===== config.mk =====
export PLATFORM = asap7
export DESIGN_NAME = button_conditioner_flat
export DESIGN_NICKNAME = d
export VERILOG_FILES = /design/src/rtl/button_pkg.sv /design/src/rtl/button_conditioner_if.sv /design/src/rtl/button_channel.sv /design/src/rtl/button_conditioner.sv /design/src/flat_wrapper.sv
export SDC_FILE = /design/constraint.sdc
export NUM_CORES = 1
export LEC_CHECK = 0
export BUFFER_PORTS_ARGS = -buffer_cell BUFx2_ASAP7_75t_R
export CORE_MARGIN = 2
export CORE_UTILIZATION = 40
export CORNER = WC
export CTS_BUF_LIST = BUFx8_ASAP7_75t_R BUFx16f_ASAP7_75t_R
export CTS_CLUSTER_SIZE = 25
export DETAILED_ROUTE_END_ITERATION = 16
export SYNTH_ARGS = -nofsm -noshare
export SYNTH_HDL_FRONTEND = slang
export SYNTH_SLANG_ARGS = --single-unit

===== constraint.sdc =====
# times in ps, capacitances in fF
create_clock -name clk_25MHz -period 2200 [get_ports clk_25MHz]
set_input_delay 660 -clock clk_25MHz [delete_from_list [all_inputs] [get_ports clk_25MHz]]
set_output_delay 660 -clock clk_25MHz [all_outputs]
set_load 1 [all_outputs]

===== src/rtl/button_pkg.sv =====
`default_nettype none
// ============================================================================
// Module      : button_pkg
// Description : Shared FSM state encoding and default timing for the button
//               conditioner.
// Revision    : 1.0 - initial release
// ============================================================================
package button_pkg;

    typedef enum logic [1:0] {
        RELEASED = 2'd0,
        DELAY    = 2'd1,
        REPEAT   = 2'd2
    } btn_state_t;

    localparam int c_DEBOUNCE_CYCLES = 250000;    // 10 ms at 25 MHz
    localparam int c_REPEAT_DELAY    = 12500000;  // 500 ms
    localparam int c_REPEAT_RATE     = 3750000;   // 150 ms

    // Counter width needed to hold 0 .. value-1, never less than one bit.
    function automatic int width_for(input int value);
        return (value > 2) ? $clog2(value) : 1;
    endfunction

endpackage
`default_nettype wire


===== src/rtl/button_conditioner_if.sv =====
`default_nettype none
// ============================================================================
// Module      : button_conditioner_if
// Description : Raw pushbutton inputs and conditioned game-control outputs.
// Revision    : 1.0 - initial release
// ============================================================================
interface button_conditioner_if;

    logic       btn_right_raw;
    logic       btn_left_raw;
    logic       btn_drop_raw;
    logic       move_right;
    logic       move_left;
    logic       drop_piece;
    logic [2:0] held;

    modport master (
        output btn_right_raw, btn_left_raw, btn_drop_raw,
        input  move_right, move_left, drop_piece, held
    );

    modport slave (
        input  btn_right_raw, btn_left_raw, btn_drop_raw,
        output move_right, move_left, drop_piece, held
    );

endinterface
`default_nettype wire


===== src/rtl/button_channel.sv =====
`default_nettype none
// ============================================================================
// Module      : button_channel
// Description : One pushbutton: 2-flop synchronizer, debounce, press/repeat FSM.
// Revision    : 1.0 - initial release
// ============================================================================
module button_channel
    import button_pkg::*;
#(
    parameter int DEBOUNCE_CYCLES = c_DEBOUNCE_CYCLES,
    parameter int REPEAT_DELAY    = c_REPEAT_DELAY,
    parameter int REPEAT_RATE     = c_REPEAT_RATE,
    parameter bit REPEAT_EN       = 1'b1
) (
    input  wire logic clk,
    input  wire logic rst,
    input  wire logic i_raw,
    output logic      o_stable,
    output logic      o_pulse
);

    localparam int c_CW = width_for(DEBOUNCE_CYCLES);
    localparam int c_TW = width_for((REPEAT_DELAY > REPEAT_RATE) ? REPEAT_DELAY : REPEAT_RATE);

    localparam logic [c_CW-1:0] c_DB_TERM    = c_CW'(DEBOUNCE_CYCLES - 1);
    localparam logic [c_TW-1:0] c_DELAY_TERM = c_TW'(REPEAT_DELAY - 1);
    localparam logic [c_TW-1:0] c_RATE_TERM  = c_TW'(REPEAT_RATE - 1);

    logic [1:0]      r_sync;
    logic            r_stable;
    logic [c_CW-1:0] r_count;
    btn_state_t      r_state;
    logic [c_TW-1:0] r_timer;
    logic            r_pulse;

    always_ff @(posedge clk or posedge rst) begin
        if (rst) begin
            r_sync <= 2'b00;
        end else begin
            r_sync <= {r_sync[0], i_raw};
        end
    end

    // Any sample that agrees with the stable level restarts the count.
    always_ff @(posedge clk or posedge rst) begin
        if (rst) begin
            r_stable <= 1'b0;
            r_count  <= '0;
        end else if (r_sync[1] == r_stable) begin
            r_count <= '0;
        end else if (r_count == c_DB_TERM) begin
            r_stable <= r_sync[1];
            r_count  <= '0;
        end else begin
            r_count <= r_count + 1'b1;
        end
    end

    always_ff @(posedge clk or posedge rst) begin
        if (rst) begin
            r_state <= RELEASED;
            r_timer <= '0;
            r_pulse <= 1'b0;
        end else begin
            r_pulse <= 1'b0;
            case (r_state)
                RELEASED: begin
                    r_timer <= '0;
                    if (r_stable) begin
                        r_state <= DELAY;
                        r_pulse <= 1'b1;
                    end
                end
                DELAY: begin
                    if (!r_stable) begin
                        r_state <= RELEASED;
                        r_timer <= '0;
                    end else if (REPEAT_EN) begin
                        if (r_timer == c_DELAY_TERM) begin
                            r_state <= REPEAT;
                            r_timer <= '0;
                            r_pulse <= 1'b1;
                        end else begin
                            r_timer <= r_timer + 1'b1;
                        end
                    end
                end
                REPEAT: begin
                    if (!r_stable) begin
                        r_state <= RELEASED;
                        r_timer <= '0;
                    end else if (r_timer == c_RATE_TERM) begin
                        r_timer <= '0;
                        r_pulse <= 1'b1;
                    end else begin
                        r_timer <= r_timer + 1'b1;
                    end
                end
                default: begin
                    r_state <= RELEASED;
                    r_timer <= '0;
                end
            endcase
        end
    end

    assign o_stable = r_stable;
    assign o_pulse  = r_pulse;

endmodule
`default_nettype wire


===== src/rtl/button_conditioner.sv =====
`default_nettype none
// ============================================================================
// Module      : button_conditioner
// Description : Three debounced pushbuttons with auto-repeat on left/right.
// Revision    : 1.0 - initial release
// ============================================================================
module button_conditioner
    import button_pkg::*;
#(
    parameter int DEBOUNCE_CYCLES = c_DEBOUNCE_CYCLES,
    parameter int REPEAT_DELAY    = c_REPEAT_DELAY,
    parameter int REPEAT_RATE     = c_REPEAT_RATE
) (
    input  wire logic           clk_25MHz,
    input  wire logic           rst,
    button_conditioner_if.slave bus
);

    logic w_right_pulse, w_left_pulse, w_drop_pulse;
    logic w_right_stable, w_left_stable, w_drop_stable;

    logic       r_move_right;
    logic       r_move_left;
    logic       r_drop_piece;
    logic [2:0] r_held;

    button_channel #(
        .DEBOUNCE_CYCLES (DEBOUNCE_CYCLES),
        .REPEAT_DELAY    (REPEAT_DELAY),
        .REPEAT_RATE     (REPEAT_RATE),
        .REPEAT_EN       (1'b1)
    ) u_right (
        .clk      (clk_25MHz),
        .rst      (rst),
        .i_raw    (bus.btn_right_raw),
        .o_stable (w_right_stable),
        .o_pulse  (w_right_pulse)
    );

    button_channel #(
        .DEBOUNCE_CYCLES (DEBOUNCE_CYCLES),
        .REPEAT_DELAY    (REPEAT_DELAY),
        .REPEAT_RATE     (REPEAT_RATE),
        .REPEAT_EN       (1'b1)
    ) u_left (
        .clk      (clk_25MHz),
        .rst      (rst),
        .i_raw    (bus.btn_left_raw),
        .o_stable (w_left_stable),
        .o_pulse  (w_left_pulse)
    );

    button_channel #(
        .DEBOUNCE_CYCLES (DEBOUNCE_CYCLES),
        .REPEAT_DELAY    (REPEAT_DELAY),
        .REPEAT_RATE     (REPEAT_RATE),
        .REPEAT_EN       (1'b0)
    ) u_drop (
        .clk      (clk_25MHz),
        .rst      (rst),
        .i_raw    (bus.btn_drop_raw),
        .o_stable (w_drop_stable),
        .o_pulse  (w_drop_pulse)
    );

    // Contradictory left+right moves cancel; drop is never arbitrated.
    always_ff @(posedge clk_25MHz or posedge rst) begin
        if (rst) begin
            r_move_right <= 1'b0;
            r_move_left  <= 1'b0;
            r_drop_piece <= 1'b0;
            r_held       <= 3'b000;
        end else begin
            r_move_right <= w_right_pulse & ~w_left_pulse;
            r_move_left  <= w_left_pulse & ~w_right_pulse;
            r_drop_piece <= w_drop_pulse;
            r_held       <= {w_drop_stable, w_left_stable, w_right_stable};
        end
    end

    assign bus.move_right = r_move_right;
    assign bus.move_left  = r_move_left;
    assign bus.drop_piece = r_drop_piece;
    assign bus.held       = r_held;

endmodule
`default_nettype wire

===== src/flat_wrapper.sv =====
// flat-port wrapper written by rule: the top's interface ports become plain ports
module button_conditioner_flat import button_pkg::*;
#(
    parameter int DEBOUNCE_CYCLES = c_DEBOUNCE_CYCLES,
    parameter int REPEAT_DELAY    = c_REPEAT_DELAY,
    parameter int REPEAT_RATE     = c_REPEAT_RATE
)
  (clk_25MHz, rst, bus_btn_right_raw, bus_btn_left_raw, bus_btn_drop_raw, bus_move_right, bus_move_left, bus_drop_piece, bus_held);
  button_conditioner_if bus_i ();
  input  wire logic clk_25MHz;
  input  wire logic rst;
  input wire logic [$bits(bus_i.btn_right_raw)-1:0] bus_btn_right_raw;
  input wire logic [$bits(bus_i.btn_left_raw)-1:0] bus_btn_left_raw;
  input wire logic [$bits(bus_i.btn_drop_raw)-1:0] bus_btn_drop_raw;
  output wire logic [$bits(bus_i.move_right)-1:0] bus_move_right;
  output wire logic [$bits(bus_i.move_left)-1:0] bus_move_left;
  output wire logic [$bits(bus_i.drop_piece)-1:0] bus_drop_piece;
  output wire logic [$bits(bus_i.held)-1:0] bus_held;
  assign bus_i.btn_right_raw = bus_btn_right_raw;
  assign bus_i.btn_left_raw = bus_btn_left_raw;
  assign bus_i.btn_drop_raw = bus_btn_drop_raw;
  assign bus_move_right = bus_i.move_right;
  assign bus_move_left = bus_i.move_left;
  assign bus_drop_piece = bus_i.drop_piece;
  assign bus_held = bus_i.held;
  button_conditioner #(.DEBOUNCE_CYCLES(DEBOUNCE_CYCLES), .REPEAT_DELAY(REPEAT_DELAY), .REPEAT_RATE(REPEAT_RATE)) u_core (.clk_25MHz(clk_25MHz), .rst(rst), .bus(bus_i));
endmodule

[Word-level counts from Yosys, hierarchy flattened]
Index checks and enable logic that the tools add are counted.
Storage, ports and cells
  output and inout bits: 6
  register bits after elaboration: 150
  input port bits: 5
  logic and storage cells: 120
Operators by class
  equality and inequality tests: 26
  mux-type cells: 49
  add/subtract/negate cells: 6
  bitwise logic cells: 7
  reduce and logical (&&, ||, !) cells: 10
Operator list (number)
  two-way mux 24 bit: 11
  case mux 24 bit (2 select lines): 3
  two-way mux 18 bit: 6
  adder 24 x 1 -> 24 bit (second input constant): 3
  == test 24 x 22 -> 1 bit (second input constant): 3
  adder 18 x 1 -> 18 bit (second input constant): 3
  == test 18 bit (second input constant): 3
  == test 24 bit (second input constant): 2
  two-way mux 2 bit: 10
  != test 2 bit (second input constant): 7
  two-way mux 1 bit: 13
  case mux 2 bit (3 select lines): 2
  AND reduction 2 bit: 4
  == test 2 x 1 -> 1 bit (second input constant): 3
  == test 2 bit (second input constant): 3
  logical NOT 2 bit: 3
  != test 3 bit (second input constant): 2
  case mux 1 bit (3 select lines): 2
  AND reduction 3 bit: 2
  NOT 1 bit: 5
  case mux 2 bit (2 select lines): 1
  == test 1 bit: 3
  AND 1 bit: 2
  case mux 1 bit (2 select lines): 1
  OR reduction 2 bit: 1

[Depth between registers and ports, before layout]
Gate-level depths: netlist of run 1.
  word-level depth: 4
  gate-level depth with buffers: 8
  depth with buffers taken out: 5

[By module]
A second synthesis of run 1 with hierarchy kept.
Unflattened totals
  cell total of the unflattened synthesis: 612
  area total of the unflattened synthesis: 96.826 sq um
By module, submodules not included
  button_channel at u_core.u_right: instances 1, seq. area each 18.196 sq um, cells an instance 267, area each 41.743 sq um
  button_channel at u_core.u_left: instances 1, seq. area each 18.196 sq um, cells an instance 223, area each 35.342 sq um
  button_channel at u_core.u_drop: instances 1, seq. area each 8.719 sq um, cells an instance 105, area each 16.825 sq um
  button_conditioner: instances 1, seq. area each 2.274 sq um, cells an instance 17, area each 2.916 sq um

[Least setup slack after synthesis of run 1]
OpenSTA, ideal clock, no wires.
  kind: flip-flop to output port
  start point: register u_core.r_drop_piece (netlist: u_core.bus.drop_piece)
  end point: output bus_drop_piece
  data required time: 1540.0 ps
  cell stages (with the launch flop): 2
  slack: 1442.5 ps
  data arrival time: 97.5 ps
  buffers on the path: 0
  path through: DFFASRHQNx1 > INVx1
RTL lines
  start, declared: line button_conditioner.sv:24  | logic r_drop_piece;
  start signal, assigned: line button_conditioner.sv:76  | r_drop_piece <= w_drop_pulse;
  end, declared: line flat_wrapper.sv:17  | output wire logic [$bits(bus_i.drop_piece)-1:0] bus_drop_piece;
No word-level cell between the ends.

[Worst setup path in the final report of run 1]
  start point: register u_core.r_held[2] (netlist: u_core.bus.held[2])
  end point: output bus_held[2]
RTL lines
  start, declared: line button_conditioner.sv:25  | logic [2:0] r_held;
  start signal, assigned: line button_conditioner.sv:77  | r_held <= {w_drop_stable, w_left_stable, w_right_stable};
  end, declared: line flat_wrapper.sv:18  | output wire logic [$bits(bus_i.held)-1:0] bus_held;
No word-level cell between the ends.

==> metrics.txt, run 1 <==
Mapped Cells=602; Die Width=19.2 µm; crit-path cells=INVx1 > BUFx2; Finished Layout Cells=about 840; WHS Path Cells=1; CP required=between 1500 and 2000 ps; Slew headroom=0.205; Die Y=about 19 µm; WL M4=82 µm; post-route ant nets=0; Final #Nets=722; Die Area=368 µm²; WL M2=around 620 µm; Finished Core Util=0.469; Final HPWL DP=1010 µm; Inserted Clock Buffers=17; share of cells above drive strength 1=0.222; Post-Syn Area per Cell=about 0.15 µm²; Vias/cell=6.91; M3 wire len=between 700 and 800 µm; Sink Count=125; Final Setup Violations=0; Setup Fix Bufs, Post-CTS=0; wire length per cell=around 1.8 µm; worst-margin pin slew=254 ps; share of the synthesized area in the top cell type=0.514; Critical Path AT=241 ps; Peak Freq=1.11 GHz; minimum clock period=901 ps; Largest stage delay, worst path=85 ps; drt drc=0; CTS root buffer=BUFx8; skew final=8.47 ps; synth warn=1; TritonCTS clock tree=built; first-pass GRT wire length=2520 µm; FFs w/ async S/R, synth=1.00; #FFs+latches synth=approximately 130; via count=5796; startpoint class of the critical path=register; Port Buffers=10; total congestion overflow=0; largest net degree at the start of global routing=71; FILL cells=between 1k and 1.5k; Yosys cell types=28; maxcap violations=0; crit path kind=reg2out; hold crit path type=reg2reg; Top-Level Pins=11; DRT Wirelength=approximately 1500 µm; detailed-router iteration count before antenna repair=3; ANT cells=0; H-tree lvl count=4; Post-CTS Hold Buffers=0; Clk Latency, worst-skew pair=110 ps; largest cells by area after synthesis=DFFASRHQNx1 (51%), AND3x1 (5.5%), NAND2x1 (5.2%); vias in the first global route=5359; Max Fanout on Critical Path=1; final setup TNS=0 ps; Power Dens Cells=995 mW/mm²; crit end category=output port; RSZ-0062 raised after global routing=false; area added between synthesis and finish=14.3%; GR Util All Layers=0.0506; final hold vios=0; Slew Limit Fails=0; core footprint=225 µm²; Crit-path slowest cell=DFFASRHQNx1; Final period util=0.410; routability cong.=approximately 0.54; post-CTS sizing=0; status=finished clean; num rows=55; DRT iter0 DRCs=between 150 and 200; maximum VDD drop=549 µV; Placed Cells=808; multi-input logic area=39.5 µm²; Clock transition at path regs=17 ps; initial core utilization=0.410; Main synth FF type=DFFASRHQNx1; commonest cells in the netlist=DFFASRHQNx1 (125), AND3x1 (58), NAND2x1 (55); Leakage=1070 nW; largest area contributor in the netlist=DFFASRHQNx1; cell depth of the worst flop-to-flop path=5; most numerous cell in the Yosys netlist=DFFASRHQNx1; register area=around 47 µm²; Cell Area, Synth=92.1 µm²; Clock Tree Buf Depth=2; sequential area share after synthesis=0.514
## where the power goes
| part | internal, mW | leakage, nW | total [mW] | switching, mW |
|---|---|---|---|---|
| Sequential | 0.0302 | 230 | 0.0309 | 0.000484 |
| Clock | 0.0461 | 137 | 0.0695 | 0.0232 |
| Combinational | 0.000855 | 701 | 0.00439 | 0.00284 |
| Total | 0.0772 | 1070 | 0.105 | 0.0265 |
## area by class of cell
class,instances,area share
clock inverter,10,0.00554
timing repair buffer,11,0.00803
tap,110,0.0305
multi-input combinational,384,0.375
inverter,53,0.0224
clock buffer,21,0.0570
sequential,125,0.450
tie,125,0.0519
## placed cells by master (no fill, tap or decap), types with 20 or more instances in the layout
cell,instances
AND2x2,27
INVx1,55
OR5x1,20
TIEHIx1,125
OAI21x1,21
DFFASRHQNx1,125
OR4x1,28
AND3x1,58
OR3x1,46
OR2x2,28
XOR2x2,24
NAND2x1,55
OA211x2,26
## cell families after synthesis
group           count (synthesis)  share of synthesized area
compound gates                 65                     0.0834
buf+inv                        92                     0.0571
xor+xnor                       34                     0.0595
simple gates                  285                      0.285
flops                         125                      0.514
other cells                     1                   0.000475
## through the flow
stage | hold slack, ps | instance area (µm²) | total power, mW | setup WS, ps
detailed placement | 69.3 | 98.7 | 0.0358 | 1279
finish | 64.2 | 105 | 0.105 | 1299
global route | 66.4 | 105 | 0.108 | 1285
global placement | 67.3 | 98.7 | 0.0358 | 1284
floorplan | 67.2 | 97.6 | 0.0354 | 947
CTS | 65.9 | 105 | 0.106 | 1294
## routing by layer
| layer | share of wire | global-route usage |
|---|---|---|
| M7 | 0 | 0 |
| M3 | 0.52 | 0.103 |
| M6 | 0 | 0 |
| M4 | 0.055 | 0.0153 |
| M2 | 0.41 | 0.117 |
| M5 | 0.014 | 0.0116 |
## registers in the layout, indices dropped and copies added (netlist names), 2 cells and up
| signal | flops |
|---|---|
| u_core.u_right.r_state | 2 |
| u_core.u_drop.r_count | 18 |
| u_core.u_right.r_timer | 24 |
| u_core.u_drop.r_sync | 2 |
| u_core.bus.held | 3 |
| u_core.u_left.r_sync | 2 |
| u_core.u_left.r_state | 2 |
| u_core.u_right.r_count | 18 |
| u_core.u_left.r_count | 18 |
| u_core.u_left.r_timer | 24 |
| u_core.u_right.r_sync | 2 |
## final timing paths
path                                              to  slack [ps]                startpoint
min                         u_core.u_right.r_sync[1]          64  u_core.u_right.r_sync[0]
min reg2reg                 u_core.u_right.r_sync[1]          64  u_core.u_right.r_sync[0]
max in group asynchronous  u_core.u_left.r_timer[17]        1381                       rst
max reg2reg                u_core.u_left.r_timer[20]        1643  u_core.u_left.r_timer[7]
min in group asynchronous      u_core.bus.drop_piece         596                       rst
max                                      bus_held[2]        1299        u_core.bus.held[2]
## critical path: cells and delay by family (launching register included)
family                 cells  cell delay [ps]
flip-flops                 1               85
buffers and inverters      2               46
No activity file was read; power rests on OpenSTA's default activity.
==> run 2: changes to the inputs <==
Clock period 2200 ps to 763 ps, I/O delays scaled along.
==> run 2 against run 1 <==
Against the previous run: final cell count unchanged; global-route usage up 0.077 points; critical path type is now reg2reg; via count down 2.2%; die area unchanged; sequential power rose to 2.9 times the previous value.
==> metrics.txt, run 2 (synthesis gave the netlist of run 1 again) <==
Max Fanout on Critical Path=7; Power Dens Cells=2850 mW/mm²; Clock transition at path regs=17 ps; Final Setup Violations=0; switching part of the total=0.254; H-tree lvl count=4; final setup TNS=0 ps; detailed-router iteration count before antenna repair=4; worst-margin pin slew=about 240 ps; worst setup path end=u_core.u_right.r_count[15]; multi-input logic area=approximately 39 µm²; Final #Nets=723; via count=5669; startpoint class of the critical path=register; Clk pwr share=0.667; CTS root buffer=BUFx8; register area=approximately 47 µm²; most frequent cells in the layout=DFFASRHQNx1 (125), TIEHIx1 (125), AND3x1 (58), NAND2x1 (55), INVx1 (54); cell depth of the worst flop-to-flop path=5; first-pass GRT wire length=about 2500 µm; FILL cells=1079; Reg-to-Reg Start=u_core.u_right.r_count[0]; Vias/cell=6.76; largest net degree at the start of global routing=73; Die Width=19.2 µm; dpl cell area=98.8 µm²; RSZ-0062 raised after global routing=false; hold crit path type=reg2reg; status=finished clean; wire length per cell=1.78 µm; internal power=about 0.22 mW; Post-CTS Hold Buffers=0; Die Area=368 µm²; DRT iter0 DRCs=193; largest registers=u_core.u_left.r_timer x24, u_core.u_right.r_timer x24; initial core utilization=0.410; Comb pwr share=0.038; crit path kind=reg2reg; M3 wire len=794 µm; GR Util All Layers=0.0514; maximum VDD drop=1650 µV; skew final=14.2 ps; TritonCTS clock tree=built; routability cong.=between 0.5 and 0.6; Final HPWL DP=~1000 µm; ANT cells=0; setup ws final=224 ps; crit path from=u_core.u_right.r_count[0]; Worst R2R Setup Slack=~220 ps; WL M2=600 µm; crit end category=register; drt drc=0; CP required=838 ps; Slew headroom=0.252; num rows=55; Port Buffers=10; post-CTS sizing=0; sequential share of power=0.295; Top-Level Pins=11; Setup Fix Bufs, Post-CTS=0; post-route ant nets=0; DRT Wirelength=1500 µm; minimum clock period=539 ps; Clk Latency, worst-skew pair=117 ps; Final Cell Area=105 µm²; share of cells above drive strength 1=0.224; Leakage=around 1100 nW; R2R Path End=u_core.u_right.r_count[15]; total congestion overflow=0; NetSw=0.0764 mW; core footprint=225 µm²; Final period util=0.706; WHS=between 50 and 60 ps; area added between synthesis and finish=14.3%; vias in the first global route=5427; Critical Path AT=slightly above 600 ps; Setup WS pre-CTS=between 200 and 250 ps; Slew Limit Fails=0; Sink Count=around 130; Inserted Clock Buffers=17; hold_sp=u_core.u_drop.r_sync[0]; WL M4=about 76 µm; maxcap violations=0; final hold vios=0; Clock Tree Buf Depth=2; Die Y=19.2 µm; Peak Freq=1.86 GHz
[run 2: worst min-delay path by stage]
| stage | end | slack (ps) | cells after the start |
|---|---|---|---|
| 6_report | u_core.u_drop.r_sync[1] | 59 | 1 |
| 5_1_grt | u_core.u_drop.r_sync[1] | 62 | 1 |
| 4_1_cts | u_core.bus.drop_piece | 63 | 1 |
| 3_5_place_dp | u_core.u_drop.r_sync[1] | 68 | 1 |
| 3_3_place_gp | u_core.u_left.r_sync[1] | 68 | 1 |
| 2_1_floorplan | u_core.bus.drop_piece | 67 | 1 |
[run 2: layout make-up]
| cell class | count | area share |
|---|---|---|
| Clock buffer | 21 | 0.0570 |
| Clock inverter | 9 | 0.00526 |
| Inverter | 53 | 0.0226 |
| Multi-Input combinational cell | 384 | 0.374 |
| Sequential cell | 125 | 0.450 |
| Tap cell | 110 | 0.0304 |
| Tie cell | 125 | 0.0519 |
| Timing Repair Buffer | 12 | 0.00858 |
[run 2: critical path, stage by stage, from the launching register on]
cell and delay, ps:
DFFASRHQNx1 114, OR5x1 98, OR5x1 108, OR5x1 96, XOR2x2 58, AND2x2 28
[run 2: per-layer routing]
layer | track usage | vias to the layer above | part of all wire
M1 | - | 2172 | -
M2 | 0.111 | 3290 | 0.40
M3 | 0.109 | 178 | 0.53
M4 | 0.0152 | 29 | 0.051
M5 | 0.0146 | 0 | 0.017
M6 | 0 | 0 | 0
M7 | 0 | - | 0
[run 2: per-stage QoR]
| stage | std cells | utilization | total power, mW |
|---|---|---|---|
| global placement | 809 | 0.440 | 0.101 |
| detailed placement | 809 | 0.440 | 0.102 |
| finish | 839 | 0.469 | 0.300 |
| floorplan | 726 | - | 0.100 |
| global route | 839 | 0.469 | 0.311 |
| CTS | 839 | 0.469 | 0.303 |
[run 2: power groups by stage]
stage / logic (mW) / clock network [mW] / registers, mW
after floorplan: 0.0100 / 0 / 0.0901
after global placement: 0.0113 / 0 / 0.0902
after detailed placement: 0.0113 / 0 / 0.0903
after CTS: 0.0114 / 0.203 / 0.0886
after global routing: 0.0124 / 0.210 / 0.0886
final: 0.0114 / 0.201 / 0.0886
